[config.mk]
export PLATFORM = ihp-sg13g2
export DESIGN_NAME = uart_xcvr
export DESIGN_NICKNAME = d
export VERILOG_FILES = /design/src/rtl/uart_xcvr.sv
export SDC_FILE = /design/constraint.sdc
export NUM_CORES = 1
export LEC_CHECK = 0
export ABC_CLOCK_PERIOD_IN_PS = 3710
export BUFFER_PORTS_ARGS = -buffer_cell sg13g2_buf_2
export CORE_MARGIN = 20
export CORE_UTILIZATION = 64
export CTS_CLUSTER_DIAMETER = 30
export DETAILED_ROUTE_END_ITERATION = 16
export GPL_TIMING_DRIVEN = 0
export PLACE_DENSITY_LB_ADDON = 0.15
export SLEW_MARGIN = 20
export SYNTH_ARGS = -nofsm -noshare
export SYNTH_HDL_FRONTEND = slang
export SYNTH_SLANG_ARGS = --single-unit
[constraint.sdc]
create_clock -name clk -period 3.71 [get_ports clk]
set_clock_uncertainty 0.1 [all_clocks]
set_input_delay 0.371 -clock clk [delete_from_list [all_inputs] [get_ports clk]]
set_output_delay 0.371 -clock clk [all_outputs]
set_load 0.03 [all_outputs]
[src/rtl/uart_xcvr.sv]
// rtl/uart_xcvr.sv - parametrised full-duplex UART transceiver with RX FIFO
// Optional feature macro: UART_PARITY_EN (adds a parity bit on RX and TX).
// Ports: clk/rst (async active-high); uart_rx/uart_tx serial pins (idle high);
//        tx_data/tx_valid/tx_ready byte input handshake;
//        rx_data/rx_valid/rx_ready RX FIFO head handshake;
//        rx_frame_err/rx_overrun/rx_parity_err one-cycle error pulses.
module uart_xcvr #(
    parameter int BAUDRATE_CNT  = 8,
    parameter int DATA_BITS     = 8,
    parameter int STOP_BITS     = 1,
    parameter int RX_FIFO_DEPTH = 4,
    parameter int PARITY_ODD    = 0
) (
    input  logic                 clk,
    input  logic                 rst,
    input  logic                 uart_rx,
    output logic                 uart_tx,
    input  logic [DATA_BITS-1:0] tx_data,
    input  logic                 tx_valid,
    output logic                 tx_ready,
    output logic [DATA_BITS-1:0] rx_data,
    output logic                 rx_valid,
    input  logic                 rx_ready,
    output logic                 rx_frame_err,
    output logic                 rx_overrun,
    output logic                 rx_parity_err
);
`ifdef UART_PARITY_EN
    localparam int P = 1;
`else
    localparam int P = 0;
`endif
    localparam int HALF      = BAUDRATE_CNT / 2;
    localparam int STOP_CLKS = STOP_BITS * BAUDRATE_CNT;
    localparam int CW        = $clog2(STOP_CLKS + 1);
    localparam int BW        = $clog2(DATA_BITS);
    localparam int AW        = $clog2(RX_FIFO_DEPTH);
    localparam logic PODD    = 1'(PARITY_ODD);

    // S_BRK is the tail of STOP after a low stop sample: wait for the line to go high.
    typedef enum logic [2:0] {S_IDLE, S_START, S_DATA, S_PARITY, S_STOP, S_BRK} state_t;

    // ---------------- RX ----------------
    logic                 rx_meta_q, rxs_q;
    state_t               rx_state_q, rx_state_d;
    logic [CW-1:0]        rx_cnt_q, rx_cnt_d;
    logic [BW-1:0]        rx_bit_q, rx_bit_d;
    logic [DATA_BITS-1:0] rx_shift_q, rx_shift_d;
    logic                 rx_par_q, rx_par_d;
    logic                 rx_frame_err_q, rx_frame_err_d;
    logic                 rx_par_err_q, rx_par_err_d;
    logic                 rx_overrun_q, rx_overrun_d;
    logic                 rx_push, par_bad;

    logic [DATA_BITS-1:0] fifo_mem_q [RX_FIFO_DEPTH];
    logic [AW:0]          wptr_q, wptr_d, rptr_q, rptr_d;
    logic                 fifo_full, pop, push_ok;

    always_comb begin
        rx_state_d = rx_state_q;
        rx_cnt_d   = rx_cnt_q;
        rx_bit_d   = rx_bit_q;
        rx_shift_d = rx_shift_q;
        rx_par_d   = rx_par_q;
        case (rx_state_q)
            S_IDLE: if (!rxs_q) begin
                rx_state_d = S_START;
                rx_cnt_d   = CW'(HALF - 1);
            end
            S_START: begin
                if (rx_cnt_q == '0) begin
                    rx_state_d = rxs_q ? S_IDLE : S_DATA;
                    rx_cnt_d   = CW'(BAUDRATE_CNT - 1);
                    rx_bit_d   = '0;
                    rx_par_d   = 1'b0;
                end else rx_cnt_d = rx_cnt_q - CW'(1);
            end
            S_DATA: begin
                if (rx_cnt_q == '0) begin
                    rx_shift_d = {rxs_q, rx_shift_q[DATA_BITS-1:1]};
                    rx_par_d   = rx_par_q ^ rxs_q;
                    rx_cnt_d   = CW'(BAUDRATE_CNT - 1);
                    if (rx_bit_q == BW'(DATA_BITS - 1)) rx_state_d = (P == 1) ? S_PARITY : S_STOP;
                    else rx_bit_d = rx_bit_q + BW'(1);
                end else rx_cnt_d = rx_cnt_q - CW'(1);
            end
            S_PARITY: begin
                if (rx_cnt_q == '0) begin
                    rx_par_d   = rx_par_q ^ rxs_q;
                    rx_cnt_d   = CW'(BAUDRATE_CNT - 1);
                    rx_state_d = S_STOP;
                end else rx_cnt_d = rx_cnt_q - CW'(1);
            end
            S_STOP: begin
                if (rx_cnt_q == '0) rx_state_d = rxs_q ? S_IDLE : S_BRK;
                else rx_cnt_d = rx_cnt_q - CW'(1);
            end
            S_BRK: if (rxs_q) rx_state_d = S_IDLE;
            default: rx_state_d = S_IDLE;
        endcase
    end

    // rx_par_q holds XOR of data and parity bits; it must equal the parity sense.
    assign par_bad = (P == 1) && (rx_par_q != PODD);

    always_comb begin
        rx_push        = 1'b0;
        rx_frame_err_d = 1'b0;
        rx_par_err_d   = 1'b0;
        if (rx_state_q == S_STOP && rx_cnt_q == '0) begin
            if (!rxs_q)      rx_frame_err_d = 1'b1;
            else if (par_bad) rx_par_err_d  = 1'b1;
            else             rx_push        = 1'b1;
        end
    end

    assign rx_valid  = (wptr_q != rptr_q);
    assign rx_data   = fifo_mem_q[rptr_q[AW-1:0]];
    assign fifo_full = (wptr_q[AW] != rptr_q[AW]) && (wptr_q[AW-1:0] == rptr_q[AW-1:0]);
    assign pop       = rx_valid && rx_ready;
    // A pop in the same cycle frees the slot the push writes into.
    assign push_ok      = rx_push && (!fifo_full || pop);
    assign rx_overrun_d = rx_push && fifo_full && !pop;

    always_comb begin
        wptr_d = wptr_q;
        rptr_d = rptr_q;
        if (push_ok) wptr_d = wptr_q + (AW+1)'(1);
        if (pop)     rptr_d = rptr_q + (AW+1)'(1);
    end

    always_ff @(posedge clk or posedge rst) begin
        if (rst) begin
            rx_meta_q      <= 1'b1;
            rxs_q          <= 1'b1;
            rx_state_q     <= S_IDLE;
            rx_cnt_q       <= '0;
            rx_bit_q       <= '0;
            rx_shift_q     <= '0;
            rx_par_q       <= 1'b0;
            rx_frame_err_q <= 1'b0;
            rx_par_err_q   <= 1'b0;
            rx_overrun_q   <= 1'b0;
            wptr_q         <= '0;
            rptr_q         <= '0;
            for (int i = 0; i < RX_FIFO_DEPTH; i++) fifo_mem_q[i] <= '0;
        end else begin
            rx_meta_q      <= uart_rx;
            rxs_q          <= rx_meta_q;
            rx_state_q     <= rx_state_d;
            rx_cnt_q       <= rx_cnt_d;
            rx_bit_q       <= rx_bit_d;
            rx_shift_q     <= rx_shift_d;
            rx_par_q       <= rx_par_d;
            rx_frame_err_q <= rx_frame_err_d;
            rx_par_err_q   <= rx_par_err_d;
            rx_overrun_q   <= rx_overrun_d;
            wptr_q         <= wptr_d;
            rptr_q         <= rptr_d;
            if (push_ok) fifo_mem_q[wptr_q[AW-1:0]] <= rx_shift_q;
        end
    end

    assign rx_frame_err  = rx_frame_err_q;
    assign rx_overrun    = rx_overrun_q;
    assign rx_parity_err = rx_par_err_q;

    // ---------------- TX ----------------
    state_t               tx_state_q, tx_state_d;
    logic [CW-1:0]        tx_cnt_q, tx_cnt_d;
    logic [BW-1:0]        tx_bit_q, tx_bit_d;
    logic [DATA_BITS-1:0] tx_shift_q, tx_shift_d;
    logic                 tx_par_q, tx_par_d;
    logic                 uart_tx_q, uart_tx_d;
    logic                 tx_ready_q, tx_ready_d;

    always_comb begin
        tx_state_d = tx_state_q;
        tx_cnt_d   = tx_cnt_q;
        tx_bit_d   = tx_bit_q;
        tx_shift_d = tx_shift_q;
        tx_par_d   = tx_par_q;
        case (tx_state_q)
            S_IDLE: if (tx_valid && tx_ready_q) begin
                tx_shift_d = tx_data;
                tx_par_d   = (^tx_data) ^ PODD;
                tx_cnt_d   = CW'(BAUDRATE_CNT - 1);
                tx_state_d = S_START;
            end
            S_START: begin
                if (tx_cnt_q == '0) begin
                    tx_state_d = S_DATA;
                    tx_cnt_d   = CW'(BAUDRATE_CNT - 1);
                    tx_bit_d   = '0;
                end else tx_cnt_d = tx_cnt_q - CW'(1);
            end
            S_DATA: begin
                if (tx_cnt_q == '0) begin
                    if (tx_bit_q == BW'(DATA_BITS - 1)) begin
                        tx_state_d = (P == 1) ? S_PARITY : S_STOP;
                        tx_cnt_d   = (P == 1) ? CW'(BAUDRATE_CNT - 1) : CW'(STOP_CLKS - 1);
                    end else begin
                        tx_bit_d   = tx_bit_q + BW'(1);
                        tx_shift_d = tx_shift_q >> 1;
                        tx_cnt_d   = CW'(BAUDRATE_CNT - 1);
                    end
                end else tx_cnt_d = tx_cnt_q - CW'(1);
            end
            S_PARITY: begin
                if (tx_cnt_q == '0) begin
                    tx_state_d = S_STOP;
                    tx_cnt_d   = CW'(STOP_CLKS - 1);
                end else tx_cnt_d = tx_cnt_q - CW'(1);
            end
            S_STOP: begin
                if (tx_cnt_q == '0) tx_state_d = S_IDLE;
                else tx_cnt_d = tx_cnt_q - CW'(1);
            end
            default: tx_state_d = S_IDLE;
        endcase
    end

    // Outputs are registered from the next state so the pin is glitch-free
    // and the start bit appears the cycle after acceptance.
    always_comb begin
        case (tx_state_d)
            S_START:  uart_tx_d = 1'b0;
            S_DATA:   uart_tx_d = tx_shift_d[0];
            S_PARITY: uart_tx_d = tx_par_d;
            default:  uart_tx_d = 1'b1;
        endcase
        tx_ready_d = (tx_state_d == S_IDLE);
    end

    always_ff @(posedge clk or posedge rst) begin
        if (rst) begin
            tx_state_q <= S_IDLE;
            tx_cnt_q   <= '0;
            tx_bit_q   <= '0;
            tx_shift_q <= '0;
            tx_par_q   <= 1'b0;
            uart_tx_q  <= 1'b1;
            tx_ready_q <= 1'b1;
        end else begin
            tx_state_q <= tx_state_d;
            tx_cnt_q   <= tx_cnt_d;
            tx_bit_q   <= tx_bit_d;
            tx_shift_q <= tx_shift_d;
            tx_par_q   <= tx_par_d;
            uart_tx_q  <= uart_tx_d;
            tx_ready_q <= tx_ready_d;
        end
    end

    assign uart_tx  = uart_tx_q;
    assign tx_ready = tx_ready_q;
endmodule

# After elaboration in Yosys (flattened, before gate mapping)
# Index checks and enable logic that the tools add are counted.
word_totals:
  ff_bits: 81
  inputBits: 13
  output_inout_bits: 14
classes:
  n_addsub: 6
  n_lt_le_gt_ge: 3
  n_eq_ne: 31
  muxes: 50
  bitwise: 2
  n_reduce_logical: 31
op_table:
  columns: ["operator", "count"]
  rows:
  - ["$mux W3", 20]
  - ["$mux W8", 6]
  - ["$bwmux W32", 1]
  - ["$ne A2 B2 Y1 const B", 14]
  - ["$mux W4", 6]
  - ["$pmux W4 S3", 2]
  - ["$eq A3 B2 Y1 const B", 6]
  - ["$pmux W3 S6", 1]
  - ["$bmux W8 S2", 1]
  - ["$demux W8 S2", 1]
  - ["$pmux W8 S2", 1]
  - ["$eq A3 B3 Y1 const B", 5]
  - ["$pmux W3 S5", 1]
  - ["$add A3 B1 Y3 const B", 4]
  - ["$pmux W3 S2", 2]
  - ["$reduce_and A4 Y1", 3]
  - ["$eq A3 B1 Y1 const B", 3]
  - ["$logic_not A3 Y1", 3]
  - ["$logic_and A1 B1 Y1", 8]
  - ["$logic_not A4 Y1", 2]
  - ["$reduce_xor A8 Y1", 1]
  - ["$sub A4 B1 Y4 const B", 2]
  - ["$reduce_and A7 Y1", 1]
  - ["$ge A3 B3 Y1 const B", 2]
  - ["other kinds (15)", 27]

# Logic depth before layout (Yosys ltp)
# Gate-level depths: netlist (run 1).
logic_depth:
  depth_word: 6
  ltp_mapped: 7

# Least setup slack after synthesis (run 1)
# No wires, ideal clock.
synth_path:
  path_kind: "register -> register"
  from: "reg rx_cnt_q[0]"
  to: "reg fifo_mem_q[17] in the netlist's numbering"
  setup_ps: 123
  arrival_ps: 1366
  required_time_ps: 3487
  setup_slack_ps: 2121
  path_stages_with_launch: 6
  period_less_slack_ps: 1589
  cell_sequence: "dfrbpq_1 -> nor4_2 -> nand3_1 -> or3_2 -> nor3_2 -> mux2_2"
synth_between:
  elab_chain_cells: 4
synth_rtl:
  columns: ["item", "line", "rtl"]
  rows:
  - ["from (decl)", "46", "logic [CW-1:0] rx_cnt_q, rx_cnt_d;"]
  - ["from (signal assigned)", "151", "rx_cnt_q <= rx_cnt_d;"]
  - ["$logic_not A4 Y1", "110", "if (rx_state_q == S_STOP && rx_cnt_q == '0) begin"]
  - ["$logic_and A1 B1 Y1", "110", null]
  - ["$mux W1", "110", null]
  - ["$logic_and A1 B1 Y1", "122", "assign push_ok = rx_push && (!fifo_full || pop);"]
  - ["to (signal, indexed assignment)", "160", "if (push_ok) fifo_mem_q[wptr_q[AW-1:0]] <= rx_shift_q;"]
  - ["to (decl)", "55", "logic [DATA_BITS-1:0] fifo_mem_q [RX_FIFO_DEPTH];"]
# Every way passes these cells.
# A chain may end at the register's enable or synchronous reset.

# Final worst setup path (run 1)
layout_path:
  from: "reg rx_cnt_q[0]"
  to: "reg fifo_mem_q[1] in the netlist's numbering"
# The elaborated chain is that of the path after synthesis.

==> results of run 1 <==
[cell families after synthesis]
group                  after synthesis  share of synthesized area [%]
AND/OR/NAND/NOR                    108                          14.07
flip-flops                          81                          57.63
multiplexers                        49                          15.65
AO/OA/AOI/OAI                       41                          5.844
buffers and inverters               26                          2.899
XOR/XNOR                            18                          3.795
other                                1                         0.1054
[worst paths after layout]
check / start / end / slack, ns / cells after the start
min in group asynchronous: rst / rx_shift_q[7] / 0.29 / 3
max reg2reg: rx_cnt_q[0] / fifo_mem_q[1] / 1.67 / 8
min: uart_rx / rx_meta_q / 0.04 / 2
max: rx_cnt_q[0] / fifo_mem_q[1] / 1.67 / 8
max in group asynchronous: rst / wptr_q[1] / 2.67 / 5
min reg2reg: rx_meta_q / rxs_q / 0.10 / 0
[worst max-delay path: stages (launching register included)]
cell,delay [ns]
sg13g2_dfrbpq_1,0.23
sg13g2_nor4_2,0.19
sg13g2_buf_1,0.20
sg13g2_nand3_1,0.19
sg13g2_nor3_1,0.25
sg13g2_and3_1,0.20
sg13g2_buf_8,0.08
sg13g2_buf_1,0.25
sg13g2_mux2_1,0.23
[layout make-up]
cell class                 instances  area (sq um)  area share, %
buffer                            14         134.3          1.724
clock buffer                      17         391.9          5.031
clock inverter                    15         81.65          1.048
inverter                          12         65.32         0.8386
multi-input combinational        216          2711          34.80
sequential                        81          3968          50.94
tie                                1         7.258        0.09317
timing repair buffer              53         430.0          5.521
[synth_stat cells (2+ instances only)]
library cell | instances | share of area, %
sg13g2_inv_1 | 12 | 0.95
sg13g2_mux2_2 | 16 | 4.6
sg13g2_buf_1 | 12 | 1.3
sg13g2_mux2_1 | 25 | 6.6
sg13g2_o21ai_1 | 17 | 2.2
sg13g2_nor2_1 | 22 | 2.3
sg13g2_or2_1 | 4 | 0.53
sg13g2_nor3_1 | 6 | 0.79
sg13g2_nor3_2 | 2 | 0.47
sg13g2_nand2_1 | 26 | 2.7
sg13g2_buf_8 | 2 | 0.69
sg13g2_a21oi_1 | 10 | 1.3
sg13g2_and3_1 | 4 | 0.74
sg13g2_xor2_1 | 4 | 0.84
sg13g2_nand3b_1 | 4 | 0.74
sg13g2_nand3_1 | 10 | 1.3
sg13g2_a22oi_1 | 12 | 1.9
sg13g2_dfrbpq_1 | 81 | 58
sg13g2_and2_1 | 6 | 0.79
sg13g2_mux4_1 | 8 | 4.4
sg13g2_nand2b_1 | 13 | 1.7
sg13g2_nor2b_1 | 5 | 0.66
sg13g2_nor4_1 | 2 | 0.32
sg13g2_xnor2_1 | 14 | 3.0
[layer usage]
layer   global-route usage (%)  routed length (microns)  vias to the layer above  part of all wire (%)
Metal1                       -                        -                     1367                     -
Metal2                   20.58                     5910                     1181                    57
Metal3                   10.88                     4242                       38                    41
Metal4                       0                      220                        0                   2.1
Metal5                       0                        0                        -                     0
[flip-flops by register name (all words and copies together), names as in the netlist, 4 cells and up]
register,flops
tx_shift_q,8
rx_shift_q,8
rx_cnt_q,4
fifo_mem_q,32
tx_cnt_q,4
[power breakdown]
part	total (mW)	switching, mW	internal, mW
logic	0.565	0.275	0.290
clock network	0.568	0.230	0.337
registers	1.51	0.0932	1.42
==> results.txt, run 1 <==
- In the layout the commonest cells are 81 x sg13g2_dfrbpq_1, 40 x sg13g2_buf_1, 27 x sg13g2_inv_1, 26 x sg13g2_nand2_1.
* Hold_buf cts: 0
* Net count reported at finish: 409
* Post-CTS Setup Bufs: 0
* Resized Gates After CTS: 0
- Post-place setup slack: 1.685 ns
- Global router's overall resource usage: 7.578%
* Fraction of the core area covered by cells at the end of the flow: 76.80%
- The number of slew-limit violations in the final report came to 0.
* Average wire per standard cell: 25.36 microns
- Data arrival time of the critical path: 2.15 ns
- Of all nets on the critical path, the largest fanout is 8.
* Number of DRC markers in iteration 0: 152
* Maximum VDD drop: 2.864 mV
* Chip Height: 143.7 microns
* Max Root-Sink Buffers: 2
- Routed wire length: 10.37 mm
* Fraction of final layout cells with drive strength greater than 1: 15.65%
* Required time of the critical path: 3.83 ns
- Synthesis handed over a netlist of 324 instances.
* Timing-limited maximum frequency: 0.4908 GHz
- Shortest clock period the worst path allows after layout: 2.038 ns
- For this run, design rule violations remaining after detail routing come to 0.
- In the synthesized netlist the dominant register cell turns out to be sg13g2_dfrbpq_1.
- PwrDens: 339.3 mW/mm^2
- After synthesis, the netlist uses 31 different library cells.
- At the end of routability-driven placement, the weighted congestion stood at 0.4783.
* Total congestion overflow after global routing: 0
- Dividing the final minimum period by the clock period gives 54.92%.
- In this run the number of H-tree levels came out at 4.
- # port buffers: 25
* Area of the die: 0.02066 sq mm
- Class of the most critical hold timing path: input port to flop
* Num ports: 27
- TritonCTS built the clock tree.
* Critical Path Source Type: flop
* Total negative slack: 0 ns
* Cell count after placement: 377
- Number of setup violations in the final report: 0
- Number of antenna violations at the first check in global routing: 0
* Synthesized cell area: 0.006886 sq mm
* Total number of clock tree sinks: 81
* Total chip power: 2.643 mW
- Fin worst setup slack: 1.672 ns
- Setup repair after global routing left no endpoint under its margin.
* Number of antenna cells inserted: 0
- Number of max-capacitance violations reported: 0
* Via-to-Cell Ratio: 6.323
- Critical path endpoint category: flop
* Number of placement rows: 26
- Initial standard-cell utilization of the core: 67.89%
- The first global-routing pass estimated 17.20 mm of wire.
- Non-filler cells in the finished layout: 409
- Cts bufs inserted: 17
* Worst Tran Pin Value: 0.4306 ns
- The number of endpoints with negative hold slack in the final report is 0.
- Entering global routing, the biggest net connects 17 pins.
* TritonRoute pass-1 iters: 4
* Die width: 143.7 microns
* Synthesized net count: 337
* Number of fill cells in the layout: 399
- Area grow syn2layout: 13.12%
- Once placement finished, the instance area stood at 0.007316 sq mm.
* Clock-pin transition on the worst setup and hold timing paths: 0.03 ns
- Worst-case headroom to the max-slew limit: 82.83%
- The clock reaches the later pin of the worst-skew pair after 0.33 ns.
- Master cell of the clock root buffer: sg13g2_buf_4
- Sequential cell area fraction in the yosys report: 57.63%
* Synthesis warning total: 1
* Vias: 2586
- Pins over their fanout limit: 1
- Number of register bits inferred by synthesis: 81
- The number of global-route vias before repair was 2751.
- The count of nets left with antenna violations once routing finished came out at 0.
- Hold is met by 0.04228 ns.
- Run status: finished, violations left
- For this design the static power due to leakage is 201.6 nW.
- Failing checks: fanout limit
* Mean cell area of the mapped netlist: 21.25 sq um
- Tap cell count: 0
- The HPWL after detailed placement is 7.376 mm.
- With fillers left out, the area of the finished cells amounts to 0.007789 sq mm.
- The library cell used most frequently in the layout, excluding fill and tap cells, is sg13g2_dfrbpq_1.
- Core footprint: 0.01014 sq mm
* Type of the worst setup path: flop to flop
(Power assumes the default switching activity.)
==> inputs of run 2 (changes only) <==
--- a/config.mk
+++ b/config.mk
@@ -5,10 +5,10 @@
 export SDC_FILE = /design/constraint.sdc
 export NUM_CORES = 1
 export LEC_CHECK = 0
-export ABC_CLOCK_PERIOD_IN_PS = 3710
+export ABC_CLOCK_PERIOD_IN_PS = 2029
 export BUFFER_PORTS_ARGS = -buffer_cell sg13g2_buf_2
 export CORE_MARGIN = 20
-export CORE_UTILIZATION = 64
+export CORE_UTILIZATION = 59
 export CTS_CLUSTER_DIAMETER = 30
 export DETAILED_ROUTE_END_ITERATION = 16
 export GPL_TIMING_DRIVEN = 0
==> constraint.sdc (replaced) <==
create_clock -name clk -period 2.03 [get_ports clk]
set_clock_uncertainty 0.1 [all_clocks]
set_input_delay 0.203 -clock clk [delete_from_list [all_inputs] [get_ports clk]]
set_output_delay 0.203 -clock clk [all_outputs]
set_load 0.03 [all_outputs]
==> run 2 against run 1 <==
The run still ends with fanout limit unresolved; critical path depth stayed put; total power is 83% higher; routed wire length is 0.35% higher; worst hold slack better by 0.046 ns; core utilization is 3.9 points lower; final area is 2.7% higher; die area is 6.1% higher; largest cell class unchanged; largest power group unchanged.
==> results.txt, run 2 (synthesized netlist as in run 1, its figures left out) <==
* Die width: 148.0 microns (was 143.7 microns)
* Source of the critical timing path: rx_cnt_q[0] (unchanged)
- Clock-pin transition on the worst setup and hold timing paths: 0.03 ns (about the same)
* Global router's overall resource usage: 6.907% (was 7.578%)
* Number of DRC markers in iteration 0: 151 (was 152)
* Critical Path Source Type: flop (unchanged)
- Count of antenna-violating nets left after detailed routing: 0 (unchanged)
- The number of well taps is 0 (unchanged).
- The max-fanout violation count came to 1 (unchanged).
- Master cell of the clock root buffer: sg13g2_buf_4 (unchanged)
- Final worst-path cycle share: 92.35% (was 54.92%)
* Total congestion overflow after global routing: 0 (unchanged)
- Num ports: 27 (unchanged)
* Final hold vios: 0 (unchanged)
* Placer Congestion: 0.4770 (was 0.4783)
- Number of setup violations in the final report: 0 (unchanged)
* Leakage component of the power: 245.5 nW (was 201.6 nW)
* Maximum VDD drop: 6.026 mV (was 2.864 mV)
- The post-layout net count was 420 (was 409).
* Maximum level of the CTS H-tree: 4 (unchanged)
- Vias in the first global route: 2719 (was 2751)
* First-pass GRT wire length: 17.05 mm (was 17.20 mm)
- The total clock buffers created by CTS came to 17 (unchanged).
- Area grow syn2layout: 16.21% (was 13.12%)
- The launch point of the worst reg-to-reg path is rx_cnt_q[0] (unchanged).
* Residual DRC count: 0 (unchanged)
* Max-slew violations: 0 (unchanged)
- Initial standard-cell utilization of the core: 62.75% (was 67.89%)
- Leading registers by flop count: fifo_mem_q: 32 flops, rx_shift_q: 8 flops, tx_shift_q: 8 flops (unchanged).
- TritonRoute pass-1 iters: 4 (unchanged)
* Fraction of final layout cells with drive strength greater than 1: 16.19% (was 15.65%)
- The number of flip-flops under the largest register name is 32 (unchanged).
- RSZ-0062 raised after global routing: no (unchanged)
- Number of antenna cells inserted: 0 (unchanged)
- Chip Height: 148.0 microns (was 143.7 microns)
- Total chip power: 4.834 mW (was 2.643 mW)
- DP HPWL: 7.448 mm (was 7.376 mm)
- The routed via count divided by cell count is 6.260 (was 6.323).
- Most frequent standard cell in the layout excluding fill and tap cells: sg13g2_dfrbpq_1 (unchanged)
- The maximum number of pins on one net before global-route repair is 17 (unchanged).
- Number of antenna violations at the first check in global routing: 0 (unchanged)
- Number of max-capacitance violations reported: 0 (unchanged)
- PwrDens: 604.1 mW/mm^2 (was 339.3 mW/mm^2)
- The total die area is 0.02191 sq mm (was 0.02066 sq mm).
- The average routed wire per standard cell was 24.78 microns (was 25.36 microns).
- The worst slew margin relative to its limit is 86.83% (was 82.83%).
* Core footprint: 0.01097 sq mm (was 0.01014 sq mm)
- Clock latency at the later pin of the worst-skew pair: 0.33 ns (about the same)
- The CTS tree is built (unchanged).
* Vias: 2629 (was 2586)
* Total negative slack: 0 ns (unchanged)
- The total wire length was 10.41 mm (was 10.37 mm).
- Register with the highest flop count: fifo_mem_q (unchanged)
- The clock sink count came to 81 (unchanged).
* Data arrival time of the critical path: 1.99 ns (was 2.15 ns)
* # port buffers: 25 (unchanged)
* Required time of the critical path: 2.14 ns (was 3.83 ns)
- Run status: finished, violations left (unchanged).
* Most frequent cells in the layout: 81 x sg13g2_dfrbpq_1, 38 x sg13g2_buf_1, 27 x sg13g2_inv_1, 26 x sg13g2_nand2_1, 26 x sg13g2_buf_2 (was 81 x sg13g2_dfrbpq_1, 40 x sg13g2_buf_1, 27 x sg13g2_inv_1, 26 x sg13g2_nand2_1)
- Type of the worst setup path: flop to flop (unchanged)
* Failing checks: fanout limit (unchanged)
- Max Root-Sink Buffers: 2 (unchanged)
- Worst Tran Pin Value: 0.3302 ns (was 0.4306 ns)
- Crit path max fanout: 8 (unchanged)
- The type of the tightest min-delay check is input port to flop (unchanged).
* Shortest clock period the worst path allows after layout: 1.875 ns (was 2.038 ns)
- Number of placement rows: 27 (was 26)
* Critical hold path startpoint: tx_valid (was uart_rx)
* Post-place setup slack: -0.04176 ns (was 1.685 ns)
- The maximum clock frequency is 0.5334 GHz (was 0.4908 GHz).
* Critical path endpoint category: flop (unchanged)
* Fin worst setup slack: 0.1552 ns (was 1.672 ns)
## run 2: changes by cell type in the layout (fill, tap and decap cells not counted)
| cell | before | now |
|---|---|---|
| sg13g2_dlygate4sd3_1 | 0 | 10 |
| sg13g2_buf_1 | 40 | 38 |
| sg13g2_buf_8 | 18 | 20 |
| sg13g2_buf_2 | 25 | 26 |
| sg13g2_nor3_1 | 6 | 5 |
| sg13g2_nor3_2 | 2 | 3 |
## run 2: worst paths after layout
check | slack [ns] | to | cells past startpoint
max in group asynchronous | 1.14 | rx_state_q[1] | 5
setup reg to reg | 0.16 | fifo_mem_q[1] | 8
min in group asynchronous | 0.14 | tx_cnt_q[0] | 3
hold reg to reg | 0.10 | rxs_q | 0
hold / removal | 0.09 | tx_ready | 3
setup / recovery | 0.16 | fifo_mem_q[1] | 8
## run 2: layer usage
layer | track usage [%] | part of all wire (%) | routed length, microns | vias up
Metal5 | 0 | 0 | 0 | -
Metal4 | 0 | 2.0 | 203 | 0
Metal3 | 10.25 | 42 | 4374 | 42
Metal1 | - | - | - | 1388
Metal2 | 18.39 | 56 | 5832 | 1199
## run 2: through the flow
step	area, sq um	instances	hold slack, ns	utilization [%]
after floorplan	6886	324	0.08358	-
after global placement	7112	349	0.08583	64.81
after detailed placement	7308	376	0.08740	66.60
after CTS	7931	417	0.003812	72.27
after global routing	8002	420	0.1033	72.92
final	8002	420	0.08849	72.92
## run 2: layout make-up
type	instances	area, sq um
flip-flops and latches	81	3968
repair buffers	64	635.0
tie cells	1	7.258
clock inverters	15	81.65
fillers	445	2972
multi-input cells	216	2718
plain buffers	14	134.3
clock buffers	17	391.9
inverters	12	65.32
## run 2: power by group
part | internal, mW | switching (mW)
combinational | 0.541 | 0.490
clock | 0.616 | 0.428
sequential | 2.59 | 0.170
## run 2: worst max-delay path, stage by stage (launching register included)
cell and delay [ns]:
sg13g2_dfrbpq_1 0.24, sg13g2_nor4_2 0.20, sg13g2_buf_1 0.20, sg13g2_nand3_1 0.23, sg13g2_nor3_2 0.17, sg13g2_and3_1 0.18
sg13g2_buf_8 0.08, sg13g2_buf_2 0.16, sg13g2_mux2_1 0.20
## run 2: what timing repair did
item,CTS,global route
hold endpoints to repair,9,1
setup endpoints to repair,8,20
resized for setup,1,1
pin swaps,0,2
setup buffers,0,2
cloned,0,0
hold buffers,9,1
==> inputs of run 3 (changes only) <==
--- a/config.mk
+++ b/config.mk
@@ -7,8 +7,10 @@
 export LEC_CHECK = 0
 export ABC_CLOCK_PERIOD_IN_PS = 2029
 export BUFFER_PORTS_ARGS = -buffer_cell sg13g2_buf_2
+export CELL_PAD_IN_SITES_DETAIL_PLACEMENT = 1
+export CELL_PAD_IN_SITES_GLOBAL_PLACEMENT = 2
 export CORE_MARGIN = 20
-export CORE_UTILIZATION = 59
+export CORE_UTILIZATION = 43
 export CTS_CLUSTER_DIAMETER = 30
 export DETAILED_ROUTE_END_ITERATION = 16
 export GPL_TIMING_DRIVEN = 0
==> run 3 against run 2 <==
The flow still finishes with violations (fanout limit); fmax is 0.29% lower; global-route usage is 1.0 points lower; worst setup slack worse by 0.0054 ns; sequential power hardly changed.
==> results.txt, run 3 (synthesized netlist as in run 1, its figures left out) <==
- Run status: finished, violations left (unchanged).
- Failing checks: fanout limit (unchanged)
- The master of the slowest instance on the critical path is sg13g2_dfrbpq_1 (unchanged).
* Series of cell instances along the critical path: nor4_2 -> buf_1 -> nand3_1 -> nor3_2 -> and3_1 -> buf_8 -> buf_2 -> mux2_1 (unchanged)
- Number of antenna cells inserted: 0 (unchanged)
- The depth of the CTS H-tree is 4 (unchanged).
- Final hold vios: 0 (unchanged)
* Crit path max fanout: 8 (unchanged)
* Data arrival time of the critical path: 2.00 ns (was 1.99 ns)
- Class of the most critical hold timing path: input port to flop (unchanged)
- R2r startpoint: rx_cnt_q[0] (unchanged)
* Master cell of the clock root buffer: sg13g2_buf_4 (unchanged)
* Final Hold Slack: 0.02650 ns (was 0.08849 ns)
- The insertion delay of the later-clocked pin in the worst-skew pair came to 0.34 ns (was 0.33 ns).
- The number of iterations in the first detailed-routing pass came to 4 (unchanged).
- The max-fanout violation count was 1 (unchanged).
- Fraction of final layout cells with drive strength greater than 1: 16.23% (was 16.19%)
- The total global routing overflow came to 0 (unchanged).
- Detail Route Metal3 WL: 5.002 mm (was 4.374 mm)
* Metal2 WL: 6.541 mm (was 5.832 mm)
- The global-route wire length before repair is 18.68 mm (was 17.05 mm).
- The total wire length came to 11.57 mm (was 10.41 mm).
* Number of antenna violations at the first check in global routing: 0 (unchanged)
* R2R Setup Slk: 0.15 ns (was 0.16 ns)
* Total negative slack: 0 ns (unchanged)
- Net count reported at finish: 419 (was 420)
- Residual DRC count: 0 (unchanged)
* Max-slew violations: 0 (unchanged)
- Leading registers by flop count: fifo_mem_q: 32 flops, rx_shift_q: 8 flops, tx_shift_q: 8 flops (unchanged)
- The average routed wire per standard cell came to 27.60 microns (was 24.78 microns).
* Most frequent cells in the layout: 81 x sg13g2_dfrbpq_1, 38 x sg13g2_buf_1, 27 x sg13g2_inv_1, 26 x sg13g2_nand2_1, 26 x sg13g2_buf_2 (unchanged)
- The synthesis-to-layout area growth came to 15.97% (was 16.21%).
- The maximum ir drop on the vdd rail came to 3.759 mV (was 6.026 mV).
- The largest register by flop count is fifo_mem_q (unchanged).
* Number of DRC markers in iteration 0: 104 (was 151)
- Tap cell count: 0 (unchanged)
- The number of input and output port buffers inserted was 25 (unchanged).
- PwrDens: 609.4 mW/mm^2 (was 604.1 mW/mm^2)
- The overall via count from detail_route was 2590 (was 2629).
- TritonCTS clock tree: built (unchanged)
- Endpoint of the worst setup timing path: fifo_mem_q[4] (was fifo_mem_q[1])
- Total Metal4 wirelength after detailed routing: 22 microns (was 203 microns)
- The core area is 0.01527 sq mm (was 0.01097 sq mm).
- Cts bufs inserted: 17 (unchanged)
- The kind of start point of the critical path is a flop (unchanged).
* Largest register FFs: 32 (unchanged)
* Number of setup violations in the final report: 0 (unchanged)
- The number of global-route vias before repair came to 2858 (was 2719).
- The routability congestion estimate from global placement came to 0.5033 (was 0.4770).
* Endpoint of the most critical register-to-register path: fifo_mem_q[4] (was fifo_mem_q[1])
- Shortest clock period the worst path allows after layout: 1.880 ns (was 1.875 ns)
* Chip Height: 166.5 microns (was 148.0 microns)
- The count of buffer and inverter cells on the critical path was 3 (unchanged).
* Final worst-path cycle share: 92.62% (was 92.35%)
- The number of cell instances on the worst register-to-register path came to 8 (unchanged).
* RSZ-0062 raised after global routing: no (unchanged)
* Die width: 166.5 microns (was 148.0 microns)
- Leakage component of the power: 464.3 nW (was 245.5 nW)
- Worst-case headroom to the max-slew limit: 84.91% (was 86.83%)
* Initial standard-cell utilization of the core: 45.09% (was 62.75%)
- The clock sink count is 81 (unchanged).
- Cell depth of the worst setup path: 8 (unchanged)
- Count of antenna-violating nets left after detailed routing: 0 (unchanged)
- The number of buffers on the longest clock path came to 2 (unchanged).
- The data required time at the worst endpoint is 2.15 ns (was 2.14 ns).
* Timing-limited maximum frequency: 0.5319 GHz (was 0.5334 GHz)
- The critical setup path kind was flop to flop (unchanged).
- Source of the critical timing path: rx_cnt_q[0] (unchanged)
- Critical path endpoint category: flop (unchanged)
- Via-to-Cell Ratio: 6.181 (was 6.260)
* Number of max-capacitance violations reported: 0 (unchanged)
* Pin count of the biggest net entering global routing: 17 (unchanged)
* Area of the die: 0.02774 sq mm (was 0.02191 sq mm)
* Most frequent standard cell in the layout excluding fill and tap cells: sg13g2_dfrbpq_1 (unchanged)
- Worst Tran Pin Value: 0.3783 ns (was 0.3302 ns)
* Number of placement rows: 32 (was 27)
* Num ports: 27 (unchanged)
- The post-detailed-placement half-perimeter wirelength was 8.189 mm (was 7.448 mm).
- Global router's overall resource usage: 5.887% (was 6.907%)
- The family with the most delay on the worst path is simple AND/OR/NAND/NOR gates (unchanged).
- The clock-pin slew of the registers on the worst-case setup and hold paths came to 0.04 ns (was 0.03 ns).
* Largest incremental delay on the critical path: 0.24 ns (about the same)
run 3: worst reg2reg max path: cells and delay by family, from the launching register on:
family	cells	stage delay, ns
buf+inv	3	0.44
flops	1	0.24
mux	1	0.20
simple gates	4	0.78
run 3: final cells by class:
cell class              instances  area, sq um
fillers                       967         7285
clock buffers                  17        391.9
repair buffers                 63        618.7
multi-input cells             216         2718
inverters                      12        65.32
plain buffers                  14        134.3
clock inverters                15        81.65
flip-flops and latches         81         3968
tie cells                       1        7.258
run 3: repair_timing:
action | 4_1_cts | 5_1_grt
hold endpoints to repair | 9 | 0
gates resized for setup | 1 | 1
setup buffers | 0 | 2
pin swaps | 0 | 2
hold buffers | 9 | 0
endpoints found under the setup margin | 8 | 24
run 3: through the flow:
stage	cell area (sq um)	util [%]	instances	power, mW	setup slack [ns]
2_1_floorplan	6886	-	324	3.546	0.1145
3_3_place_gp	7112	46.58	349	3.761	-0.5207
3_5_place_dp	7308	47.86	376	3.818	-0.07448
4_1_cts	7936	51.97	417	4.903	0.01366
5_1_grt	7985	52.29	419	5.098	0.03744
6_report	7985	52.29	419	4.866	0.1498
run 3: where the power goes:
part           internal [mW]  switching [mW]
clock network          0.617           0.443
registers               2.59           0.172
logic                  0.539           0.507
total                   3.74            1.12
run 3: worst min path at each step:
stage | start | to | cells after the start
final | rx_ready | rptr_q[0] | 3
after global routing | rx_ready | rptr_q[0] | 3
after CTS | rx_ready | rptr_q[0] | 3
after global placement | rx_meta_q | rxs_q | 0
after floorplan | rx_meta_q | rxs_q | 0
after detailed placement | rx_meta_q | rxs_q | 0
run 3: metal layers:
layer | global-route usage, % | share of wire (%)
Metal2 | 15.05 | 57
Metal5 | 0 | 0
Metal3 | 9.172 | 43
Metal4 | 0 | 0.19
